--- config.mk ---
export PLATFORM = asap7
export DESIGN_NAME = axi4_lite_master_bridge
export DESIGN_NICKNAME = d
export VERILOG_FILES = /design/src/rtl/axi4_lite_pkg.sv /design/src/rtl/axi4_lite_master_bridge.sv
export SDC_FILE = /design/constraint.sdc
export NUM_CORES = 1
export LEC_CHECK = 0
export BUFFER_PORTS_ARGS = -buffer_cell BUFx2_ASAP7_75t_R
export CORE_MARGIN = 0.75
export CORE_UTILIZATION = 49
export CORNER = TC
export DETAILED_ROUTE_END_ITERATION = 7
export MAX_ROUTING_LAYER = M5
export PLACE_DENSITY = 0.81
export SYNTH_ARGS = -nofsm -noshare
export SYNTH_HDL_FRONTEND = slang
export SYNTH_SLANG_ARGS = --single-unit
export TNS_END_PERCENT = 1
--- constraint.sdc ---
# times in ps, capacitances in fF
create_clock -name aclk -period 270 [get_ports aclk]
set_input_delay 13.5 -clock aclk [delete_from_list [all_inputs] [get_ports aclk]]
set_output_delay 13.5 -clock aclk [all_outputs]
set_load 2 [all_outputs]
--- src/rtl/axi4_lite_pkg.sv ---
// Shared AXI4-Lite types: response codes and the master bridge state encoding.
package axi4_lite_pkg;

    typedef enum logic [1:0] {
        OKAY   = 2'b00,
        EXOKAY = 2'b01,
        SLVERR = 2'b10,
        DECERR = 2'b11
    } resp_t;

    typedef enum logic [2:0] {
        IDLE  = 3'd0,
        WRITE = 3'd1,
        WRESP = 3'd2,
        READ  = 3'd3,
        RDATA = 3'd4,
        RESP  = 3'd5
    } master_state_t;

endpackage

--- src/rtl/axi4_lite_master_bridge.sv ---
// Single-outstanding bridge from a command/response stream to AXI4-Lite master channels.
// All AXI valids/readies decode straight from registered state, never from an incoming ready.
module axi4_lite_master_bridge
    import axi4_lite_pkg::*;
#(
    parameter int ADDRESS_SIZE = 32,
    parameter int DATA_SIZE    = 32
) (
    input  logic                      aclk,
    input  logic                      aresetn,
    input  logic                      cmd_valid,
    output logic                      cmd_ready,
    input  logic                      cmd_write,
    input  logic [ADDRESS_SIZE-1:0]   cmd_addr,
    input  logic [DATA_SIZE-1:0]      cmd_wdata,
    input  logic [DATA_SIZE/8-1:0]    cmd_wstrb,
    output logic                      rsp_valid,
    input  logic                      rsp_ready,
    output logic                      rsp_write,
    output logic [DATA_SIZE-1:0]      rsp_rdata,
    output logic [1:0]                rsp_resp,
    output logic [ADDRESS_SIZE-1:0]   m_axi_awaddr,
    output logic                      m_axi_awvalid,
    input  logic                      m_axi_awready,
    output logic [DATA_SIZE-1:0]      m_axi_wdata,
    output logic [DATA_SIZE/8-1:0]    m_axi_wstrb,
    output logic                      m_axi_wvalid,
    input  logic                      m_axi_wready,
    input  logic [1:0]                m_axi_bresp,
    input  logic                      m_axi_bvalid,
    output logic                      m_axi_bready,
    output logic [ADDRESS_SIZE-1:0]   m_axi_araddr,
    output logic                      m_axi_arvalid,
    input  logic                      m_axi_arready,
    input  logic [DATA_SIZE-1:0]      m_axi_rdata,
    input  logic [1:0]                m_axi_rresp,
    input  logic                      m_axi_rvalid,
    output logic                      m_axi_rready
);

    master_state_t               state_q, state_d;
    logic                        aw_done_q, aw_done_d;
    logic                        w_done_q, w_done_d;
    logic                        write_q, write_d;
    logic [ADDRESS_SIZE-1:0]     addr_q, addr_d;
    logic [DATA_SIZE-1:0]        wdata_q, wdata_d;
    logic [DATA_SIZE/8-1:0]      wstrb_q, wstrb_d;
    logic [DATA_SIZE-1:0]        rdata_q, rdata_d;
    resp_t                       resp_q, resp_d;

    always_ff @(posedge aclk or negedge aresetn) begin
        if (!aresetn) begin
            state_q   <= IDLE;
            aw_done_q <= 1'b0;
            w_done_q  <= 1'b0;
            write_q   <= 1'b0;
            addr_q    <= '0;
            wdata_q   <= '0;
            wstrb_q   <= '0;
            rdata_q   <= '0;
            resp_q    <= OKAY;
        end else begin
            state_q   <= state_d;
            aw_done_q <= aw_done_d;
            w_done_q  <= w_done_d;
            write_q   <= write_d;
            addr_q    <= addr_d;
            wdata_q   <= wdata_d;
            wstrb_q   <= wstrb_d;
            rdata_q   <= rdata_d;
            resp_q    <= resp_d;
        end
    end

    always_comb begin
        state_d   = state_q;
        aw_done_d = aw_done_q;
        w_done_d  = w_done_q;
        write_d   = write_q;
        addr_d    = addr_q;
        wdata_d   = wdata_q;
        wstrb_d   = wstrb_q;
        rdata_d   = rdata_q;
        resp_d    = resp_q;
        case (state_q)
            IDLE: begin
                if (cmd_valid) begin
                    write_d   = cmd_write;
                    addr_d    = cmd_addr;
                    wdata_d   = cmd_wdata;
                    wstrb_d   = cmd_wstrb;
                    aw_done_d = 1'b0;
                    w_done_d  = 1'b0;
                    state_d   = cmd_write ? WRITE : READ;
                end
            end
            WRITE: begin
                // AW and W complete independently, in either order or together
                aw_done_d = aw_done_q | m_axi_awready;
                w_done_d  = w_done_q | m_axi_wready;
                if (aw_done_d && w_done_d) begin
                    state_d = WRESP;
                end
            end
            WRESP: begin
                if (m_axi_bvalid) begin
                    resp_d  = resp_t'(m_axi_bresp);
                    rdata_d = '0;
                    state_d = RESP;
                end
            end
            READ: begin
                if (m_axi_arready) begin
                    state_d = RDATA;
                end
            end
            RDATA: begin
                if (m_axi_rvalid) begin
                    rdata_d = m_axi_rdata;
                    resp_d  = resp_t'(m_axi_rresp);
                    state_d = RESP;
                end
            end
            RESP: begin
                if (rsp_ready) begin
                    state_d = IDLE;
                end
            end
            default: state_d = IDLE;
        endcase
    end

    assign cmd_ready     = (state_q == IDLE);
    assign m_axi_awvalid = (state_q == WRITE) && !aw_done_q;
    assign m_axi_wvalid  = (state_q == WRITE) && !w_done_q;
    assign m_axi_bready  = (state_q == WRESP);
    assign m_axi_arvalid = (state_q == READ);
    assign m_axi_rready  = (state_q == RDATA);
    assign m_axi_awaddr  = addr_q;
    assign m_axi_araddr  = addr_q;
    assign m_axi_wdata   = wdata_q;
    assign m_axi_wstrb   = wstrb_q;
    assign rsp_valid     = (state_q == RESP);
    assign rsp_write     = write_q;
    assign rsp_rdata     = rdata_q;
    assign rsp_resp      = resp_q;

endmodule

# After elaboration in Yosys (flattened, before gate mapping)
# Cells that the tools add are included.
dict set report word_totals {
  input_bits 114
  ff_bits 108
  word_cells 51
}
dict set report op_classes {
  eq_ne 11
  reduce_logical 12
  n_bitwise 2
  muxes 17
}
# operator n
set ops {}
lappend ops {{$mux 32} 2}
lappend ops {{$pmux 32 s2} 1}
lappend ops {{$mux 3} 6}
lappend ops {{$pmux 3 s6} 1}
lappend ops {{$ne 2x2->1 const B} 4}
lappend ops {{$eq 3x2->1 const B} 2}
lappend ops {{$eq 3x3->1 const B} 2}
lappend ops {{$mux 2} 3}
lappend ops {{$reduce_and 6->1} 1}
lappend ops {{$ne 2x1->1 const B} 2}
lappend ops {{$pmux 1 s2} 2}
lappend ops {{$pmux 2 s2} 1}
lappend ops {{$reduce_and 2->1} 2}
lappend ops {{$reduce_bool 2->1} 2}
lappend ops {{$eq 3x1->1 const B} 1}
lappend ops {{$logic_and 1x1->1} 3}
lappend ops {{$logic_not 3->1} 1}
lappend ops {{$reduce_and 3->1} 1}
lappend ops {{$logic_not 1->1} 2}
lappend ops {{$or 1x1->1} 2}
lappend ops {{$mux 1} 1}

# Depth between registers and ports, before layout
# Gate-level depths: netlist (run 1).
dict set report logic_depth {
  depth_word 4
  depth_mapped 8
  mapped_depth_nobuf 6
}

# Least setup slack after synthesis (run 1)
# No wires, ideal clock.
dict set report synth_path {
  path_kind {reg2reg}
  from {reg state_q[0]}
  to {reg state_q[1]}
  path_stages_with_launch 6
  path_slack_ps 24.9
  arrival_ps 226.2
  required_time_ps 251.1
  setup_time_ps 18.9
  path_buffers 0
  path_cell_list {DFFASRHQNx1 INVx2 AND3x1 AO32x1 OR3x1 OA21x2}
}
dict set report synth_via {
  elab_chain_len 3
}
# element line
set synth_lines {}
lappend synth_lines {{start, declared} axi4_lite_master_bridge.sv:41} ;# master_state_t state_q, state_d;
lappend synth_lines {{start signal, assigned} axi4_lite_master_bridge.sv:63} ;# state_q <= state_d;
lappend synth_lines {{$eq 3x1->1, or another cell as far along} axi4_lite_master_bridge.sv:85} ;# case (state_q)
lappend synth_lines {{$ne 2x2->1 (no line) or $ne 2x1->1 (tied branches)} --}
lappend synth_lines {{$reduce_and 6->1 (no line)} --}
# Parallel ways exist; a longest one is shown, timed or not.
# A chain may end at the register's enable or synchronous reset.

# Worst setup path in the final report (run 1)
dict set report layout_path {
  from {reg state_q[0]}
  to {reg wdata_q[13] (netlist: m_axi_wdata[13])}
}
dict set report layout_via {
  elab_chain_len 2
}
# element line
set layout_lines {}
lappend layout_lines {{$logic_not 3->1} axi4_lite_master_bridge.sv:85}
lappend layout_lines {{$reduce_and 2->1 (no line)} --}
lappend layout_lines {{end signal, assigned} axi4_lite_master_bridge.sv:68} ;# wdata_q <= wdata_d;
lappend layout_lines {{end, declared} axi4_lite_master_bridge.sv:46} ;# logic [DATA_SIZE-1:0] wdata_q, wdata_d;
# Every way passes these cells.

==> impl_metrics.json, run 1 <==
{
  "status": "finished with violations",
  "failed_checks": "setup timing",
  "avgViaCountPerCell": 6.01,
  "synth_area_leaders": "DFFASRHQNx1, AO21x1, NOR2x1",
  "drc": 0,
  "grt_pass1_wl_um": 2920,
  "wl_um": 2330,
  "fill_cells": 493,
  "final.min_clock_period_ps": 276,
  "crit_slowest_cell": "DFFASRHQNx1",
  "seq_area_um2": 40.9,
  "clock_power_share_pct": 9.9,
  "p_seq_share_pct": 33.2,
  "hpwl_um": 1200,
  "post_drt_wl_per_cell_um": 1.88,
  "syn_avg_cell_area_um2": 0.145,
  "required_ps": 334,
  "syn_area_um2": 71.4,
  "fp.dieArea_um2": 184,
  "cts_sinks": 108,
  "worst-path-buf-inv": 3,
  "num_vias": 7427,
  "async_flop_share_pct": 100,
  "switching_power_mw": 1.11,
  "diodes": 0,
  "hp-class": "input pin to register",
  "final_cell_area_um2": 119,
  "max_slew.worst_pin.slew_ps": 194,
  "cts_made_buffers": 9,
  "intPower_mw": 1.77,
  "drt_iter0_drc": 216,
  "clk_pin_slew_worst_paths_ps": 30,
  "ir_drop_v": 0.00672,
  "synth_top_area_share_pct": 57.4,
  "grt_max_degree": 71,
  "grt_setup_unrepaired": "true",
  "maxCapViolations": 0,
  "grtUsageTotal_pct": 16.2,
  "initial_core_util_pct": 49.9,
  "arrival_ps": 340,
  "area_growth_pct": 67.1,
  "first_pass_iters": 4,
  "dieWidth_um": 13.6,
  "multi_input_area_um2": 20.2,
  "nNetsFinal": 1257,
  "fin_setup_tns_ps": -15.0,
  "ys_warn_count": 1,
  "finalHoldViolations": 0,
  "start_kind": "register",
  "ys_seq_area_share_pct": 57.4,
  "grt_overflow": 0,
  "core_area_um2": 143,
  "post-route-period-util_pct": 102,
  "clock_path_buffers": 2,
  "chipHeight_um": 13.6,
  "yosysTopAreaCell": "DFFASRHQNx1",
  "placement_rows": 44,
  "finClkSkew_ps": 5.08,
  "power_mw": 2.88,
  "holdWs_ps": 7.65,
  "drive_gt1_share_pct": 54.6,
  "setup_violations": 7,
  "synth_cell_types": 22,
  "p_comb_share_pct": 56.9,
  "io_buffers": 255,
  "max_freq_mhz": 3630,
  "clk_latency_ps": 67,
  "syn_inst": 493,
  "postRouteAntennaNets": 0,
  "crit_chain": "BUFx3, AND3x1, AND2x4, BUFx12f, NOR2x1, AO21x1, BUFx2",
  "cts-root-buf": "BUFx4",
  "worst_slack_ps": -5.76,
  "dp_slack_ps": 18.1,
  "synthFlopType": "DFFASRHQNx1",
  "first_global_vias": 6346,
  "slew_headroom_pct": 39.3,
  "critPathMaxFanout": 49,
  "path_class": "register to register",
  "max_stage_delay_ps": 68,
  "leakagePower_nw": 83.2,
  "synth-seq-cells": 108,
  "drv_slew": 0,
  "p_sw_share_pct": 38.5,
  "cts_htree_levels": 3,
  "post_dp_cell_area_um2": 93.2,
  "endpoint_kind": "register",
  "cts_tree": "built",
  "place.gp.congestion": 0.636,
  "pwr_density_cell_mw_per_mm2": 24100,
  "ios": 256,
  "critPathTopFamily": "simple AND/OR/NAND/NOR gates"
}
## final cells by class
type	instances	area share, %
repair buffers	591	36.9
flip-flops and latches	108	34.3
multi-input cells	214	16.9
inverters	111	4.11
tie cells	108	3.96
well taps	88	2.15
clock buffers	15	1.55
clock inverters	1	0.0978
## final timing paths
kind / endpoint / startpoint / slack (ps) / cells past startpoint
max in group asynchronous: rsp_rdata[9]$_DFFE_PN0P_ / aresetn / 178 / 5
min: state_q[2]$_DFFE_PN0P_ / cmd_valid / 8 / 5
min reg2reg: rsp_rdata[17]$_DFFE_PN0P_ / rsp_rdata[17]$_DFFE_PN0P_ / 69 / 2
max reg2reg: m_axi_wdata[13]$_DFFE_PN0P_ / state_q[0]$_DFFE_PN0P_ / -6 / 7
min in group asynchronous: m_axi_araddr[12]$_DFFE_PN0P_ / aresetn / 19 / 5
max: m_axi_wdata[13]$_DFFE_PN0P_ / state_q[0]$_DFFE_PN0P_ / -6 / 7
## per-stage QoR
step           utilization, %  cells
2_1_floorplan               -    600
3_3_place_gp             65.1    896
3_5_place_dp             65.1    896
4_1_cts                  76.1   1099
5_1_grt                  83.4   1236
6_report                 83.4   1236
## layout by cell type, fill, tap and decap left out, types with 2 or more instances in the layout
cell type,n
NAND2x1,4
DFFASRHQNx1,108
AOI21x1,2
NOR2x1,71
AO32x1,33
NOR2x2,2
BUFx2,576
AO21x1,77
BUFx3,11
BUFx6f,2
BUFx10,4
BUFx4,9
INVx1,109
TIEHIx1,108
OR3x1,2
OA21x2,3
AND2x2,10
AND3x1,4
## flip-flops by register name, indices dropped and copies added (netlist names)
name / flops
aw_done_q: 1
m_axi_araddr: 32
w_done_q: 1
m_axi_wstrb: 4
rsp_resp: 2
rsp_write: 1
m_axi_wdata: 32
state_q: 3
rsp_rdata: 32
## routing by layer
| metal | global-route usage [%] | up-vias | wire, µm |
|---|---|---|---|
| M7 | - | - | 0 |
| M6 | - | 0 | 0 |
| M5 | 5.32 | 0 | 135 |
| M4 | 5.21 | 141 | 332 |
| M3 | 25.3 | 785 | 1180 |
| M2 | 25.6 | 3800 | 680 |
| M1 | - | 2701 | - |
## synthesized netlist by cell type, types with 2 or more instances
| cell | instances |
|---|---|
| DFFASRHQNx1 | 108 |
| INVx2 | 2 |
| INVx1 | 109 |
| BUFx2 | 42 |
| NAND2x1 | 4 |
| BUFx12f | 5 |
| AND2x2 | 10 |
| OA21x2 | 3 |
| BUFx3 | 10 |
| OR3x1 | 2 |
| AO21x1 | 77 |
| BUFx6f | 2 |
| AOI21x1 | 2 |
| AO32x1 | 33 |
| NOR2x1 | 73 |
| AND3x1 | 5 |
## worst reg2reg max path, stage by stage, from the launching register on
cell and delay, ps:
DFFASRHQNx1 68, BUFx3 26, AND3x1 33, AND2x4 28, BUFx12f 27, NOR2x1 44, AO21x1 27, BUFx2 20
## what timing repair did
action / in CTS / in global routing
setup endpoints to repair: 3 / 56
pin swaps: 0 / 6
cloned: 0 / 0
resized for setup: 3 / 8
setup buffers: 3 / 1
hold buffers: 185 / 136
endpoints found under the hold margin: 143 / 57
## cells by family (layout without fill, tap and decap cells)
group                  Yosys count  in the layout  synth area share, %
buffers and inverters          170            718                 14.6
AO/OA/AOI/OAI                  117            117                 16.0
flip-flops                     108            108                 57.4
AND/OR/NAND/NOR                 97             97                 12.0
other                            1            108               0.0613
## power groups by stage
stage               Combinational, mW  Sequential (mW)  Clock [mW]
floorplan                       0.963            0.946           0
global placement                 1.29            0.957           0
detailed placement               1.30            0.962           0
CTS                              1.50            0.943       0.281
global route                     1.70            0.966       0.296
finish                           1.64            0.956       0.284
(Power assumes the default switching activity.)
==> run 2, diff against run 1 <==
==> constraint.sdc (replaced) <==
# times in ps, capacitances in fF
create_clock -name aclk -period 270 [get_ports aclk]
set_input_delay 13.5 -clock aclk [delete_from_list [all_inputs] [get_ports aclk]]
set_output_delay 13.5 -clock aclk [all_outputs]
set_load 10 [all_outputs]
==> run 2 against run 1 <==
  * The run still ends with setup timing unresolved
  * Fmax shrank 0.55%
  * Clock skew grew 0.29 ps
  * Register-to-register slack worse by 2 ps
  * Combinational power rose by 52%
  * Die area unchanged
  * Critical path type unchanged
==> impl_metrics.json, run 2 (synthesis results as in run 1) <==
{
  "status": "finished with violations",
  "failed_checks": "setup timing",
  "core_area_um2": 143,
  "hpwl_um": 1230,
  "grt_pass1_wl_um": 3070,
  "maxCapViolations": 0,
  "grt_max_degree": 69,
  "cts_sinks": 108,
  "drt_iter0_drc": 271,
  "clock_path_buffers": 2,
  "clk_latency_ps": 67,
  "fin_setup_tns_ps": -70.3,
  "initial_core_util_pct": 49.9,
  "fp.dieArea_um2": 184,
  "max_slew.worst_pin.slew_ps": 196,
  "path_class": "register to register",
  "grt_setup_unrepaired": "true",
  "fin_cells": 1235,
  "postRouteAntennaNets": 0,
  "ir_drop_v": 0.00825,
  "slew_headroom_pct": 38.8,
  "timing.rr.start": "state_q[2]$_DFFE_PN0P_",
  "avgViaCountPerCell": 6.27,
  "area_growth_pct": 67.0,
  "drive_gt1_share_pct": 54.5,
  "first_global_vias": 6477,
  "grt_overflow": 0,
  "post_drt_wl_per_cell_um": 1.98,
  "clk_pin_slew_worst_paths_ps": 29,
  "first_pass_iters": 4,
  "finClkSkew_ps": 5.36,
  "final.min_clock_period_ps": 277,
  "ff2ff_setup_slack_ps": -7,
  "post-route-period-util_pct": 103,
  "io_buffers": 255,
  "placement_rows": 44,
  "cts_made_buffers": 9,
  "cts_htree_levels": 3,
  "drc": 0,
  "crit_path_end": "rsp_rdata[10]$_DFFE_PN0P_",
  "worst_slack_ps": -7.28,
  "chipHeight_um": 13.6,
  "grtUsageTotal_pct": 17.0,
  "endpoint_kind": "register",
  "post-place-cells": 896,
  "wl_um": 2440,
  "arrival_ps": 330,
  "power_mw": 3.70,
  "final_common_cell": "BUFx2",
  "leakagePower_nw": 83.6,
  "dieWidth_um": 13.6,
  "nNetsFinal": 1259,
  "diodes": 0,
  "fill_cells": 419,
  "pwr_density_cell_mw_per_mm2": 31000,
  "cp-startpoint": "state_q[2]$_DFFE_PN0P_",
  "max_freq_mhz": 3610,
  "r2r_end": "rsp_rdata[10]$_DFFE_PN0P_",
  "setup_violations": 24,
  "finalHoldViolations": 0,
  "drv_slew": 0,
  "start_kind": "register",
  "cts_tree": "built",
  "ios": 256,
  "place.gp.congestion": 0.614,
  "worstRegToRegCells": 5,
  "mostFrequentLayoutCells": "BUFx2, INVx1, DFFASRHQNx1, TIEHIx1, AO21x1",
  "critPathMaxFanout": 24,
  "min_from": "rsp_ready",
  "required_ps": 322,
  "num_vias": 7744,
  "cts-root-buf": "BUFx4",
  "hp-class": "input pin to register"
}
[run 2: cell count changes in the layout (fill, tap and decap cells not counted)]
cell,delta
BUFx8,-1
INVx4,+1
INVx1,-1
BUFx3,+1
INVx6,-1
BUFx10,+2
NOR2x1,+2
INVx2,+1
BUFx4f,-1
BUFx2,-4
NOR2x2,-2
BUFx16f,-1
BUFx6f,+3
[run 2: how the worst min path moves through the flow]
stage	to	slack, ps	depth (start not counted)
2_1_floorplan	aw_done_q$_DFFE_PN0P_	-8	0
3_3_place_gp	m_axi_wdata[12]$_DFFE_PN0P_	34	1
3_5_place_dp	m_axi_wdata[17]$_DFFE_PN0P_	34	1
4_1_cts	m_axi_araddr[25]$_DFFE_PN0P_	-35	2
5_1_grt	state_q[2]$_DFFE_PN0P_	6	5
6_report	state_q[2]$_DFFE_PN0P_	8	5
[run 2: area by class of cell]
| cell class | count | area (µm²) | area share [%] |
|---|---|---|---|
| Clock buffer | 12 | 1.40 | 1.17 |
| Clock inverter | 1 | 0.0875 | 0.0734 |
| Inverter | 111 | 4.91 | 4.12 |
| Multi-Input combinational cell | 214 | 20.1 | 16.9 |
| Sequential cell | 108 | 40.9 | 34.3 |
| Tap cell | 88 | 2.57 | 2.15 |
| Tie cell | 108 | 4.72 | 3.96 |
| Timing Repair Buffer | 593 | 44.5 | 37.3 |
[run 2: what timing repair did]
| item | 4_1_cts | 5_1_grt |
|---|---|---|
| hold endpoints to repair | 145 | 100 |
| setup buffers | 2 | 4 |
| resized for setup | 12 | 9 |
| endpoints found under the setup margin | 4 | 21 |
| pin swaps | 0 | 1 |
| hold buffers | 183 | 138 |
| cloned | 0 | 0 |
[run 2: power breakdown]
group	total (mW)	internal [mW]	switching (mW)
Clock	0.243	0.0970	0.146
Sequential	0.965	0.802	0.163
Combinational	2.49	0.754	1.74
Total	3.70	1.65	2.04
[run 2: critical path, stage by stage (launching register included)]
cell,delay [ps]
DFFASRHQNx1,87
OR3x1,51
INVx3,25
BUFx3,44
AO32x1,31
BUFx2,20
[run 2: per-layer routing]
metal | track usage (%) | vias to the layer above | routed length [µm]
M2 | 27.1 | 3964 | 665
M5 | 4.71 | 0 | 126
M6 | - | 0 | 0
M4 | 5.41 | 150 | 395
M3 | 27.0 | 928 | 1260
M7 | - | - | 0
M1 | - | 2702 | -
[run 2: metrics by stage]
step                cell area, µm²  setup slack, ps  utilization [%]  hold WS [ps]
floorplan                     76.1             2.38                -         -7.66
global placement              93.2             15.3             65.1          33.5
detailed placement            93.2             9.77             65.1          34.0
CTS                            108            0.458             75.8         -34.6
global route                   119            -12.1             83.3          6.04
finish                         119            -7.28             83.3          8.40
